<file path="src/rtl/bcd_counter_n.sv">
// ---------------------------------------------------------------------------
// bcd_counter_n
//   Parameterised chain of DIGITS cascaded BCD decades with synchronous
//   parallel load. The counter can step up or down and flags terminal count
//   and full-range wrap.
//
//   Optional feature macro: BCD_COUNTER_DOWN_EN
//     defined   -> 'up' selects the direction (1 = increment, 0 = decrement)
//     undefined -> 'up' is ignored, the counter always increments, and tc
//                  decodes only the all-9s state
//
//   Ports
//     clk      in   sole clock, all state updates on rising edge
//     rst      in   synchronous active-high reset (count = 0, wrap = 0)
//     en       in   count enable
//     up       in   direction (only used with BCD_COUNTER_DOWN_EN)
//     load     in   synchronous parallel load strobe (priority over en)
//     load_val in   load value, one BCD digit per nibble; nibbles 10..15
//                   are loaded as 0
//     count    out  registered count, digit 0 in bits [3:0]
//     tc       out  combinational terminal count for cascading
//     wrap     out  registered one-cycle pulse following a full-range wrap
// ---------------------------------------------------------------------------
module bcd_counter_n #(
    parameter int unsigned DIGITS = 2
) (
    input  logic                  clk,
    input  logic                  rst,
    input  logic                  en,
    input  logic                  up,
    input  logic                  load,
    input  logic [4*DIGITS-1:0]   load_val,
    output logic [4*DIGITS-1:0]   count,
    output logic                  tc,
    output logic                  wrap
);

    logic [4*DIGITS-1:0] count_q, count_d;
    logic                wrap_q, wrap_d;

    logic                dir_up;
    logic [4*DIGITS-1:0] step_val;
    logic [4*DIGITS-1:0] load_clean;
    logic                at_end;

`ifdef BCD_COUNTER_DOWN_EN
    assign dir_up = up;
`else
    logic unused_up;
    assign unused_up = up;
    assign dir_up    = 1'b1;
`endif

    // Ripple carry/borrow across decades: a digit steps only while every
    // lower digit sits at its extreme (9 going up, 0 going down). The carry
    // surviving past the top digit therefore means "all digits at extreme".
    always_comb begin
        logic       carry;
        logic [3:0] dig;
        step_val = count_q;
        carry    = 1'b1;
        for (int unsigned i = 0; i < DIGITS; i++) begin
            dig = count_q[4*i +: 4];
            if (carry) begin
                if (dir_up) begin
                    step_val[4*i +: 4] = (dig == 4'd9) ? 4'd0 : dig + 4'd1;
                end else begin
                    step_val[4*i +: 4] = (dig == 4'd0) ? 4'd9 : dig - 4'd1;
                end
            end
            carry = carry & (dir_up ? (dig == 4'd9) : (dig == 4'd0));
        end
        at_end = carry;
    end

    // Illegal load nibbles are forced to 0 so count never leaves BCD range.
    always_comb begin
        logic [3:0] ld_dig;
        load_clean = '0;
        for (int unsigned i = 0; i < DIGITS; i++) begin
            ld_dig = load_val[4*i +: 4];
            load_clean[4*i +: 4] = (ld_dig > 4'd9) ? 4'd0 : ld_dig;
        end
    end

    assign tc = en & ~load & at_end;

    always_comb begin
        count_d = count_q;
        if (load) begin
            count_d = load_clean;
        end else if (en) begin
            count_d = step_val;
        end
        wrap_d = tc;
    end

    always_ff @(posedge clk) begin
        if (rst) begin
            count_q <= '0;
            wrap_q  <= 1'b0;
        end else begin
            count_q <= count_d;
            wrap_q  <= wrap_d;
        end
    end

    assign count = count_q;
    assign wrap  = wrap_q;

endmodule
</file>
<file path="config.mk">
export PLATFORM = ihp-sg13g2
export DESIGN_NAME = bcd_counter_n
export DESIGN_NICKNAME = d
export VERILOG_FILES = /design/src/rtl/bcd_counter_n.sv
export SDC_FILE = /design/constraint.sdc
export NUM_CORES = 1
export LEC_CHECK = 0
export BUFFER_PORTS_ARGS = -buffer_cell sg13g2_buf_4
export CAP_MARGIN = 30
export CORE_AREA = 20 20 83 86
export CTS_CLUSTER_DIAMETER = 150
export DETAILED_ROUTE_END_ITERATION = 12
export DIE_AREA = 0 0 103 106
export MAX_ROUTING_LAYER = Metal4
export PLACE_DENSITY = 0.5
export SLEW_MARGIN = 20
export SYNTH_ARGS = -nofsm -noshare
export SYNTH_HDL_FRONTEND = slang
export SYNTH_SLANG_ARGS = --single-unit
</file>
<file path="constraint.sdc">
create_clock -name clk -period 1.9 [get_ports clk]
set_input_delay 0.57 -clock clk [delete_from_list [all_inputs] [get_ports clk]]
set_output_delay 0.57 -clock clk [all_outputs]
set_load 0.01 [all_outputs]
</file>
==> impl_metrics.env, run 1 <==
export IMPL_slew_headroom_pct=92.9
export IMPL_vias_per_cell=5.32
export IMPL_netlist_area_mm2=0.00107
export IMPL_peakVddDrop_mv=2.01
export IMPL_clock_path_buffers=2
export IMPL_die_area_mm2=0.0109
export IMPL_rsz0062_at_grt="no"
export IMPL_cp_slowest_cell="or3_1"
export IMPL_yosysMostFrequentCell="dfrbpq_1"
export IMPL_clk_latency_ps=160
export IMPL_drt_total_wl_mm=2.40
export IMPL_power_frac_seq_pct=65.3
export IMPL_htreeDepth=1
export IMPL_required_ps=1330
export IMPL_place_hpwl_mm=1.93
export IMPL_r2r_slack_ps=820
export IMPL_crit_arrival_ps=1190
export IMPL_start_util_pct=28.4
export IMPL_yosys_area_top_type="dfrbpq_1"
export IMPL_grt_use_metal2_pct=7.95
export IMPL_p_leak_nw=149
export IMPL_synth_area_leaders="dfrbpq_1 (41%), o21ai_1 (5.9%), a221oi_1 (5.4%), a21oi_1 (5.1%), nand2b_1 (5.1%)"
export IMPL_r2r_start="count[0]"
export IMPL_synth_top_area_share_pct=41.2
export IMPL_p_switching_mw=0.0843
export IMPL_grt_busiest_layer="Metal2"
export IMPL_clk_pin_slew_ps=60
export IMPL_cts_setup_buffers=0
export IMPL_drtPass1Iterations=4
export IMPL_drv_cap=0
export IMPL_end_kind="output port"
export IMPL_synthFlopType="dfrbpq_1"
export IMPL_cts_resized=0
export IMPL_critPathTopFamily="simple AND/OR/NAND/NOR gates"
export IMPL_core_area_mm2=0.00377
export IMPL_antenna_found_initial=0
export IMPL_layout_min_cycle_time_ps=1760
export IMPL_ant_nets=0
export IMPL_switching_share_pct=20.1
export IMPL_fin_crit_sh_pct=92.4
export IMPL_root_buffer="buf_2"
export IMPL_start_kind="primary input"
export IMPL_taps=0
export IMPL_hp_class="flop to flop"
export IMPL_drc=0
export IMPL_ys_seq_area_share_pct=41.2
export IMPL_cts_tree="built"
export IMPL_crit_buf_inv=2
export IMPL_fillers=252
export IMPL_cp_cell_sequence="buf_4 > nand2_2 > or3_1 > nor4_2 > buf_4"
export IMPL_clock_sinks=9
export IMPL_pwr_share_comb_pct=15.6
export IMPL_skew_ps=2.35
export IMPL_final_util_pct=39.4
export IMPL_cpMostUsedCell="buf_4"
export IMPL_yosysUniqueCellTypes=25
export IMPL_hold_slack_ps=390
export IMPL_dpl_instance_area_mm2=0.00146
export IMPL_synth_warnings=1
export IMPL_cp_max_fo=5
export IMPL_num_vias=575
export IMPL_design_area_mm2=0.00149
export IMPL_reg2reg_depth=5
export IMPL_postLayoutSetupSlackWorst_ps=144
export IMPL_reg2reg_to="count[7]"
export IMPL_slew_viol_final=0
export IMPL_finalHoldViolCount=0
export IMPL_ys_seq_elements=9
export IMPL_grtUsageTotal_pct=4.63
export IMPL_worstHoldStart="count[4]"
export IMPL_hold_depth=2
export IMPL_gp_congestion=0.609
export IMPL_syn_inst=72
export IMPL_post_drt_wl_per_cell_um=22.2
export IMPL_grt_use_metal4_pct=0
export IMPL_fp_dieW_um=103
export IMPL_tightest_slew_ps=178
export IMPL_status="complete, no violations"
export IMPL_syn_to_final_growth_pct=39.0
export IMPL_setup_violations=0
export IMPL_fp_dieH_um=106
export IMPL_grt_max_degree=9
export IMPL_min_to="count[4]"
export IMPL_drtIter0Drc=24
export IMPL_drive_gt1_share_pct=24.1
export IMPL_use_metal3_pct=5.56
export IMPL_setup_tns_ps=0
export IMPL_hold_buffers=0
export IMPL_numCtsBuffers=3
export IMPL_grt_overflow=0
export IMPL_path_class="primary input to output port"
export IMPL_num_nets_final=122
export IMPL_num_io_pins=23
export IMPL_portBuffers=21
export IMPL_yosys_top_cells_count="dfrbpq_1 (9), o21ai_1 (7), a21oi_1 (6), nand2b_1 (6)"
export IMPL_post_place_ws_ps=152
export IMPL_antenna_cells=0
export IMPL_power_internal_mw=0.335
export IMPL_fmax_mhz=569
export IMPL_drv_fanout=0
export IMPL_powerDensity_mw_per_mm2=282
export IMPL_avgSynthCellArea_um2=14.9
export IMPL_grt_pass1_vias=675
export IMPL_crit_path_max_incr_delay_ps=180
export IMPL_row_count=16
export IMPL_power_frac_clock_pct=19.1
export IMPL_grt_pass1_wl_mm=3.92
## worst max path at each step
stage | from | to | slack (ps) | cells after the start
finish | en | tc | 140 | 5
global route | en | tc | 110 | 5
CTS | en | tc | 150 | 5
detailed placement | en | tc | 150 | 5
global placement | en | tc | 160 | 5
floorplan | en | tc | 350 | 3
## power by group through the flow
stage	Sequential (mW)	Clock [mW]	Combinational, mW
2_1_floorplan	0.279	0	0.0277
6_report	0.274	0.0801	0.0657
3_5_place_dp	0.278	0	0.0662
5_1_grt	0.274	0.0914	0.0744
4_1_cts	0.274	0.0827	0.0668
3_3_place_gp	0.278	0	0.0662
## tightest hold or removal path, stage by stage (launching register included)
cell,delay (ps)
dfrbpq_1,220
xnor2_1,90
a21oi_1,60
## routing by layer
layer	up-vias	routed length, µm	share of wire (%)
Metal1	324	-	-
Metal2	247	1340	56
Metal3	4	1050	44
Metal4	0	11	0.46
Metal5	-	0	0
## registers in the layout, indices dropped and copies added, names as in the netlist
register and flops:
count 8, wrap 1
## cells by family (layout without fill, tap and decap cells)
family / after synthesis / count (layout) / synth area share (%)
AOI/OAI and AO/OA: 18 / 18 / 17.6
xor gates and xnor gates: 4 / 4 / 5.42
buffers and inverters: 6 / 34 / 3.22
DFF: 9 / 9 / 41.2
muxes: 1 / 1 / 1.69
other: 1 / 9 / 0.678
and+or+nand+nor: 33 / 33 / 30.2
## through the flow
stage / power [mW] / cells
4_1_cts: 0.423 / 108
3_3_place_gp: 0.344 / 104
3_5_place_dp: 0.345 / 104
5_1_grt: 0.440 / 108
2_1_floorplan: 0.307 / 80
6_report: 0.420 / 108
## cells in the final DEF (no fill, tap or decap)
cell,count
a21o_1,1
a21oi_1,6
a221oi_1,4
and2_1,1
and4_1,1
buf_1,4
buf_2,3
buf_4,21
dfrbpq_1,9
inv_1,6
mux2_1,1
nand2_1,2
nand2_2,1
nand2b_1,6
nand3_1,3
nand3b_1,3
nor2_1,5
nor2b_1,4
nor3_1,3
nor4_1,1
nor4_2,1
o21ai_1,7
or2_1,1
or3_1,1
tiehi,9
xnor2_1,3
xor2_1,1
## area by class of cell
type | count | area [µm²] | area share, %
tie | 9 | 65.3 | 4.39
timing repair buffer | 25 | 334 | 22.4
inverter | 5 | 27.2 | 1.83
multi-input combinational | 56 | 588 | 39.5
clock inverter | 1 | 5.44 | 0.366
sequential | 9 | 441 | 29.6
clock buffer | 3 | 27.2 | 1.83
Note: power is estimated with default switching activity, not from simulation.
==> inputs of run 2 (changes only) <==
- ABC_AREA: not set -> 1
- PLACE_DENSITY: 0.5 -> 0.52
- clock period: 1.9 -> 2.1 ns (I/O delays scaled with it)
==> impl_metrics.env, run 2 <==
export IMPL_status="complete, no violations"
export IMPL_vias_per_cell=5.30
export IMPL_tightest_slew_ps=189
export IMPL_cp_slowest_cell="buf_4"
export IMPL_root_buffer="buf_2"
export IMPL_end_kind="output port"
export IMPL_path_class="primary input to output port"
export IMPL_cts_setup_buffers=0
export IMPL_yosysMostFrequentCell="nor2_1"
export IMPL_place_hpwl_mm=2.09
export IMPL_peakVddDrop_mv=0.666
export IMPL_yosys_area_top_type="dfrbpq_1"
export IMPL_synth_top_area_share_pct=38.1
export IMPL_clock_sinks=9
export IMPL_skew_ps=11.3
export IMPL_grt_pass1_vias=714
export IMPL_r2r_slack_ps=1210
export IMPL_drv_fanout=0
export IMPL_synth_compound_area_share_pct=17.9
export IMPL_num_io_pins=23
export IMPL_htreeDepth=1
export IMPL_drv_cap=0
export IMPL_drc=0
export IMPL_clk_pin_slew_ps=70
export IMPL_start_kind="primary input"
export IMPL_crit_cells=7
export IMPL_grtUsageTotal_pct=5.02
export IMPL_worstHoldStart="count[7]"
export IMPL_start_util_pct=30.7
export IMPL_cp_endpoint="tc"
export IMPL_drive_gt1_share_pct=27.4
export IMPL_hp_class="flop to flop"
export IMPL_die_area_mm2=0.0109
export IMPL_fp_dieW_um=103
export IMPL_synth_area_leaders="dfrbpq_1 (38%), nor2_1 (9.4%), a21oi_1 (6.3%), nand2_1 (6.3%), o21ai_1 (6.3%)"
export IMPL_cp_cell_sequence="buf_4 > inv_4 > nand2_1 > nor2_1 > inv_1 > nor2_1 > buf_4"
export IMPL_yosysUniqueCellTypes=23
export IMPL_grt_pass1_wl_mm=4.28
export IMPL_syn_inst=91
export IMPL_antenna_cells=0
export IMPL_crit_path_max_incr_delay_ps=100
export IMPL_clk_latency_ps=170
export IMPL_largest_reg_flops=8
export IMPL_yosys_top_cells_count="nor2_1 (15), nand2_1 (10), dfrbpq_1 (9), inv_1 (9)"
export IMPL_numCtsBuffers=3
export IMPL_syn_to_final_growth_pct=32.8
export IMPL_critPathLaunch="load"
export IMPL_ys_seq_elements=9
export IMPL_synth_warnings=1
export IMPL_powerDensity_mw_per_mm2=251
export IMPL_hold_depth=2
export IMPL_post_drt_wl_per_cell_um=20.2
export IMPL_fin_crit_sh_pct=83.3
export IMPL_grt_max_degree=9
export IMPL_slew_viol_final=0
export IMPL_layout_cells_most_common="buf_4"
export IMPL_cp_max_fo=5
export IMPL_row_count=16
export IMPL_ys_seq_area_share_pct=38.1
export IMPL_fmax_mhz=572
export IMPL_yosys_area_share_xor_xnor_pct=2.51
export IMPL_synth_comb_area_leader="simple AND/OR/NAND/NOR gates"
export IMPL_crit_buf_inv=4
export IMPL_r2r_start="count[0]"
export IMPL_num_nets_final=138
export IMPL_setup_tns_ps=0
export IMPL_fp_dieH_um=106
export IMPL_hold_buffers=0
export IMPL_final_cell_mix="buf_4 (21), nor2_1 (15), inv_1 (10), nand2_1 (10)"
export IMPL_required_ps=1470
export IMPL_gp_congestion=0.627
export IMPL_crit_arrival_ps=1120
export IMPL_final_util_pct=40.7
export IMPL_clock_path_buffers=2
export IMPL_muxShareOfSynthArea_pct=0
export IMPL_setup_violations=0
export IMPL_p_leak_nw=146
export IMPL_slew_headroom_pct=92.5
export IMPL_cts_resized=0
export IMPL_synthFlopType="dfrbpq_1"
export IMPL_core_area_mm2=0.00377
export IMPL_portBuffers=21
export IMPL_netlist_area_mm2=0.00116
export IMPL_taps=0
export IMPL_drtIter0Drc=29
export IMPL_reg2reg_to="count[6]"
export IMPL_grt_overflow=0
export IMPL_cts_tree="built"
export IMPL_finalHoldViolCount=0
export IMPL_rsz0062_at_grt="no"
export IMPL_synth_simple_gate_area_share_pct=31.8
export IMPL_drt_total_wl_mm=2.51
export IMPL_reg2reg_depth=7
export IMPL_layout_min_cycle_time_ps=1750
export IMPL_antenna_found_initial=0
export IMPL_drtPass1Iterations=4
export IMPL_avgSynthCellArea_um2=12.7
export IMPL_ant_nets=0
export IMPL_critPathTopFamily="buffers and inverters"
export IMPL_num_vias=657
## run 2: through the flow
stage	area [µm²]	worst slack (ps)	hold WS [ps]	std cells	power, mW
floorplan	1220	468	360	99	0.288
CTS	1540	338	397	124	0.393
global route	1540	291	429	124	0.406
global placement	1500	351	370	120	0.319
detailed placement	1500	342	373	120	0.320
finish	1540	351	390	124	0.386
## run 2: logic make-up (layout without fill, tap and decap cells)
family	Yosys count	in the layout
compound gates	21	21
xor+xnor	2	2
buf+inv	14	39
flops	9	9
other cells	1	9
simple gates	44	44
## run 2: routing by layer
layer | routed length, µm | track usage (%) | share of wire (%)
Metal2 | 1260 | 9.33 | 50
Metal5 | 0 | - | 0
Metal4 | 66 | 0 | 2.6
Metal3 | 1180 | 5.53 | 47
## run 2: layout make-up
cell class                 instances  area (µm²)
inverter                          13        81.6
clock buffer                       3        27.2
fill                             254        2240
sequential                         9         441
clock inverter                     1        5.44
multi-input combinational         67         604
timing repair buffer              22         312
tie                                9        65.3
## run 2: worst reg2reg max path: stages (launching register included)
cell and delay (ps):
dfrbpq_1 280, nand2_2 80, inv_2 40, a21oi_2 70, nor2_2 150, inv_2 60, nor2_1 60, nor2_1 40
## run 2: power by group
part           total, mW  internal (mW)  switching, mW
clock network     0.0707         0.0299         0.0407
logic             0.0636         0.0330         0.0306
registers          0.251          0.242        0.00957
total              0.386          0.305         0.0808
## run 2: how the worst min path moves through the flow
stage                     slack [ps]  endpoint
after detailed placement         370  count[7]
final                            390  count[7]
after global placement           370  count[7]
after CTS                        400  count[7]
after floorplan                  360  count[7]
after global routing             430  count[7]
==> inputs of run 3 (changes only) <==
- PLACE_DENSITY: 0.52 -> 0.54
- clock period: 2.1 -> 1.5 ns (I/O delays scaled with it)
==> impl_metrics.env, run 3 (same netlist as run 2, synthesis figures left out) <==
export IMPL_clock_sinks=9
export IMPL_hold_buffers=0
export IMPL_reg2reg_depth=7
export IMPL_cp_max_fo=6
export IMPL_clk_latency_ps=160
export IMPL_path_class="primary input to output port"
export IMPL_root_buffer="buf_2"
export IMPL_reg2reg_to="count[6]"
export IMPL_top_layer_used="Metal4"
export IMPL_fp_dieH_um=106
export IMPL_fin_cells=124
export IMPL_start_util_pct=30.7
export IMPL_drc=0
export IMPL_drive_gt1_share_pct=27.4
export IMPL_grtUsageTotal_pct=4.76
export IMPL_cts_setup_buffers=0
export IMPL_cts_tree="built"
export IMPL_row_count=16
export IMPL_finalHoldViolCount=0
export IMPL_layout_cells_most_common="buf_4"
export IMPL_multi_input_area_um2=604
export IMPL_fillers=260
export IMPL_die_area_mm2=0.0109
export IMPL_post_place_ws_ps=97.9
export IMPL_largest_reg_flops=8
export IMPL_post_drt_wl_per_cell_um=20.0
export IMPL_place_hpwl_mm=2.08
export IMPL_num_io_pins=23
export IMPL_min_to="count[7]"
export IMPL_ant_nets=0
export IMPL_r2r_slack_ps=600
export IMPL_fmax_mhz=718
export IMPL_num_vias=626
export IMPL_crit_arrival_ps=940
export IMPL_portBuffers=21
export IMPL_rsz0062_at_grt="no"
export IMPL_layout_area_seq_um2=441
export IMPL_fin_crit_sh_pct=92.9
export IMPL_metal4WireLength_um=61
export IMPL_grt_max_degree=8
export IMPL_hold_slack_ps=381
export IMPL_numCtsBuffers=3
export IMPL_fp_dieW_um=103
export IMPL_grt_pass1_vias=649
export IMPL_gp_congestion=0.631
export IMPL_wl_metal2_mm=1.16
export IMPL_clock_path_buffers=2
export IMPL_worstHoldStart="count[7]"
export IMPL_final_cell_mix="buf_4 (21), nor2_1 (15), inv_1 (10), nand2_1 (10)"
export IMPL_skew_ps=9.95
export IMPL_required_ps=1050
export IMPL_slew_viol_final=0
export IMPL_status="complete, no violations"
export IMPL_postLayoutSetupSlackWorst_ps=107
export IMPL_grt_pass1_wl_mm=4.00
export IMPL_drt_total_wl_mm=2.48
export IMPL_start_kind="primary input"
export IMPL_setup_violations=0
export IMPL_hp_class="flop to flop"
export IMPL_end_kind="output port"
export IMPL_vias_per_cell=5.05
export IMPL_num_nets_final=138
export IMPL_core_area_mm2=0.00377
export IMPL_clk_pin_slew_ps=50
export IMPL_syn_to_final_growth_pct=32.8
export IMPL_antenna_cells=0
export IMPL_drv_cap=0
export IMPL_dp_cells=120
export IMPL_tightest_slew_ps=158
export IMPL_final_util_pct=40.7
export IMPL_wl_metal3_mm=1.26
export IMPL_setup_tns_ps=0
export IMPL_antenna_found_initial=0
export IMPL_drtPass1Iterations=4
export IMPL_taps=0
export IMPL_slew_headroom_pct=93.7
export IMPL_p_leak_nw=145
export IMPL_grt_overflow=0
export IMPL_peakVddDrop_mv=4.27
export IMPL_r2r_start="count[0]"
export IMPL_drv_fanout=0
export IMPL_cts_resized=0
export IMPL_htreeDepth=1
export IMPL_drtIter0Drc=24
export IMPL_hold_depth=2
export IMPL_layout_min_cycle_time_ps=1390
export IMPL_powerDensity_mw_per_mm2=349
## run 3: worst max-delay path by stage
| stage | slack [ps] | depth (start not counted) | startpoint | endpoint |
|---|---|---|---|---|
| CTS | 90 | 7 | load | tc |
| finish | 110 | 7 | load | tc |
| floorplan | 230 | 6 | load | tc |
| global route | 50 | 7 | count[0] | tc |
| global placement | 100 | 7 | load | tc |
| detailed placement | 100 | 7 | load | tc |
## run 3: per-layer routing
metal / track usage [%] / vias to the layer above
Metal5: - / -
Metal4: 0 / 0
Metal2: 8.00 / 254
Metal1: - / 364
Metal3: 5.86 / 8
## run 3: cell type report
type                       count  area share, %
sequential                     9           28.7
multi-input combinational     67           39.3
clock inverter                 1          0.354
timing repair buffer          22           20.3
tie                            9           4.25
clock buffer                   3           1.77
inverter                      13           5.31
## run 3: report_power, final
group	internal (mW)	total (mW)	switching, mW
sequential	0.339	0.352	0.0133
combinational	0.0463	0.0894	0.0430
clock	0.0418	0.0946	0.0527
total	0.427	0.536	0.109
## run 3: metrics by stage
step | power, mW | cell area [µm²]
after CTS | 0.541 | 1540
final | 0.536 | 1540
after detailed placement | 0.447 | 1500
after global placement | 0.447 | 1500
after floorplan | 0.403 | 1220
after global routing | 0.559 | 1540
## run 3: worst max-delay path, cell delays in order
cell     delay [ps]
buf_4            80
inv_4            40
nand2_1          60
nor2_1           90
inv_1            60
nor2_1           60
buf_4           100
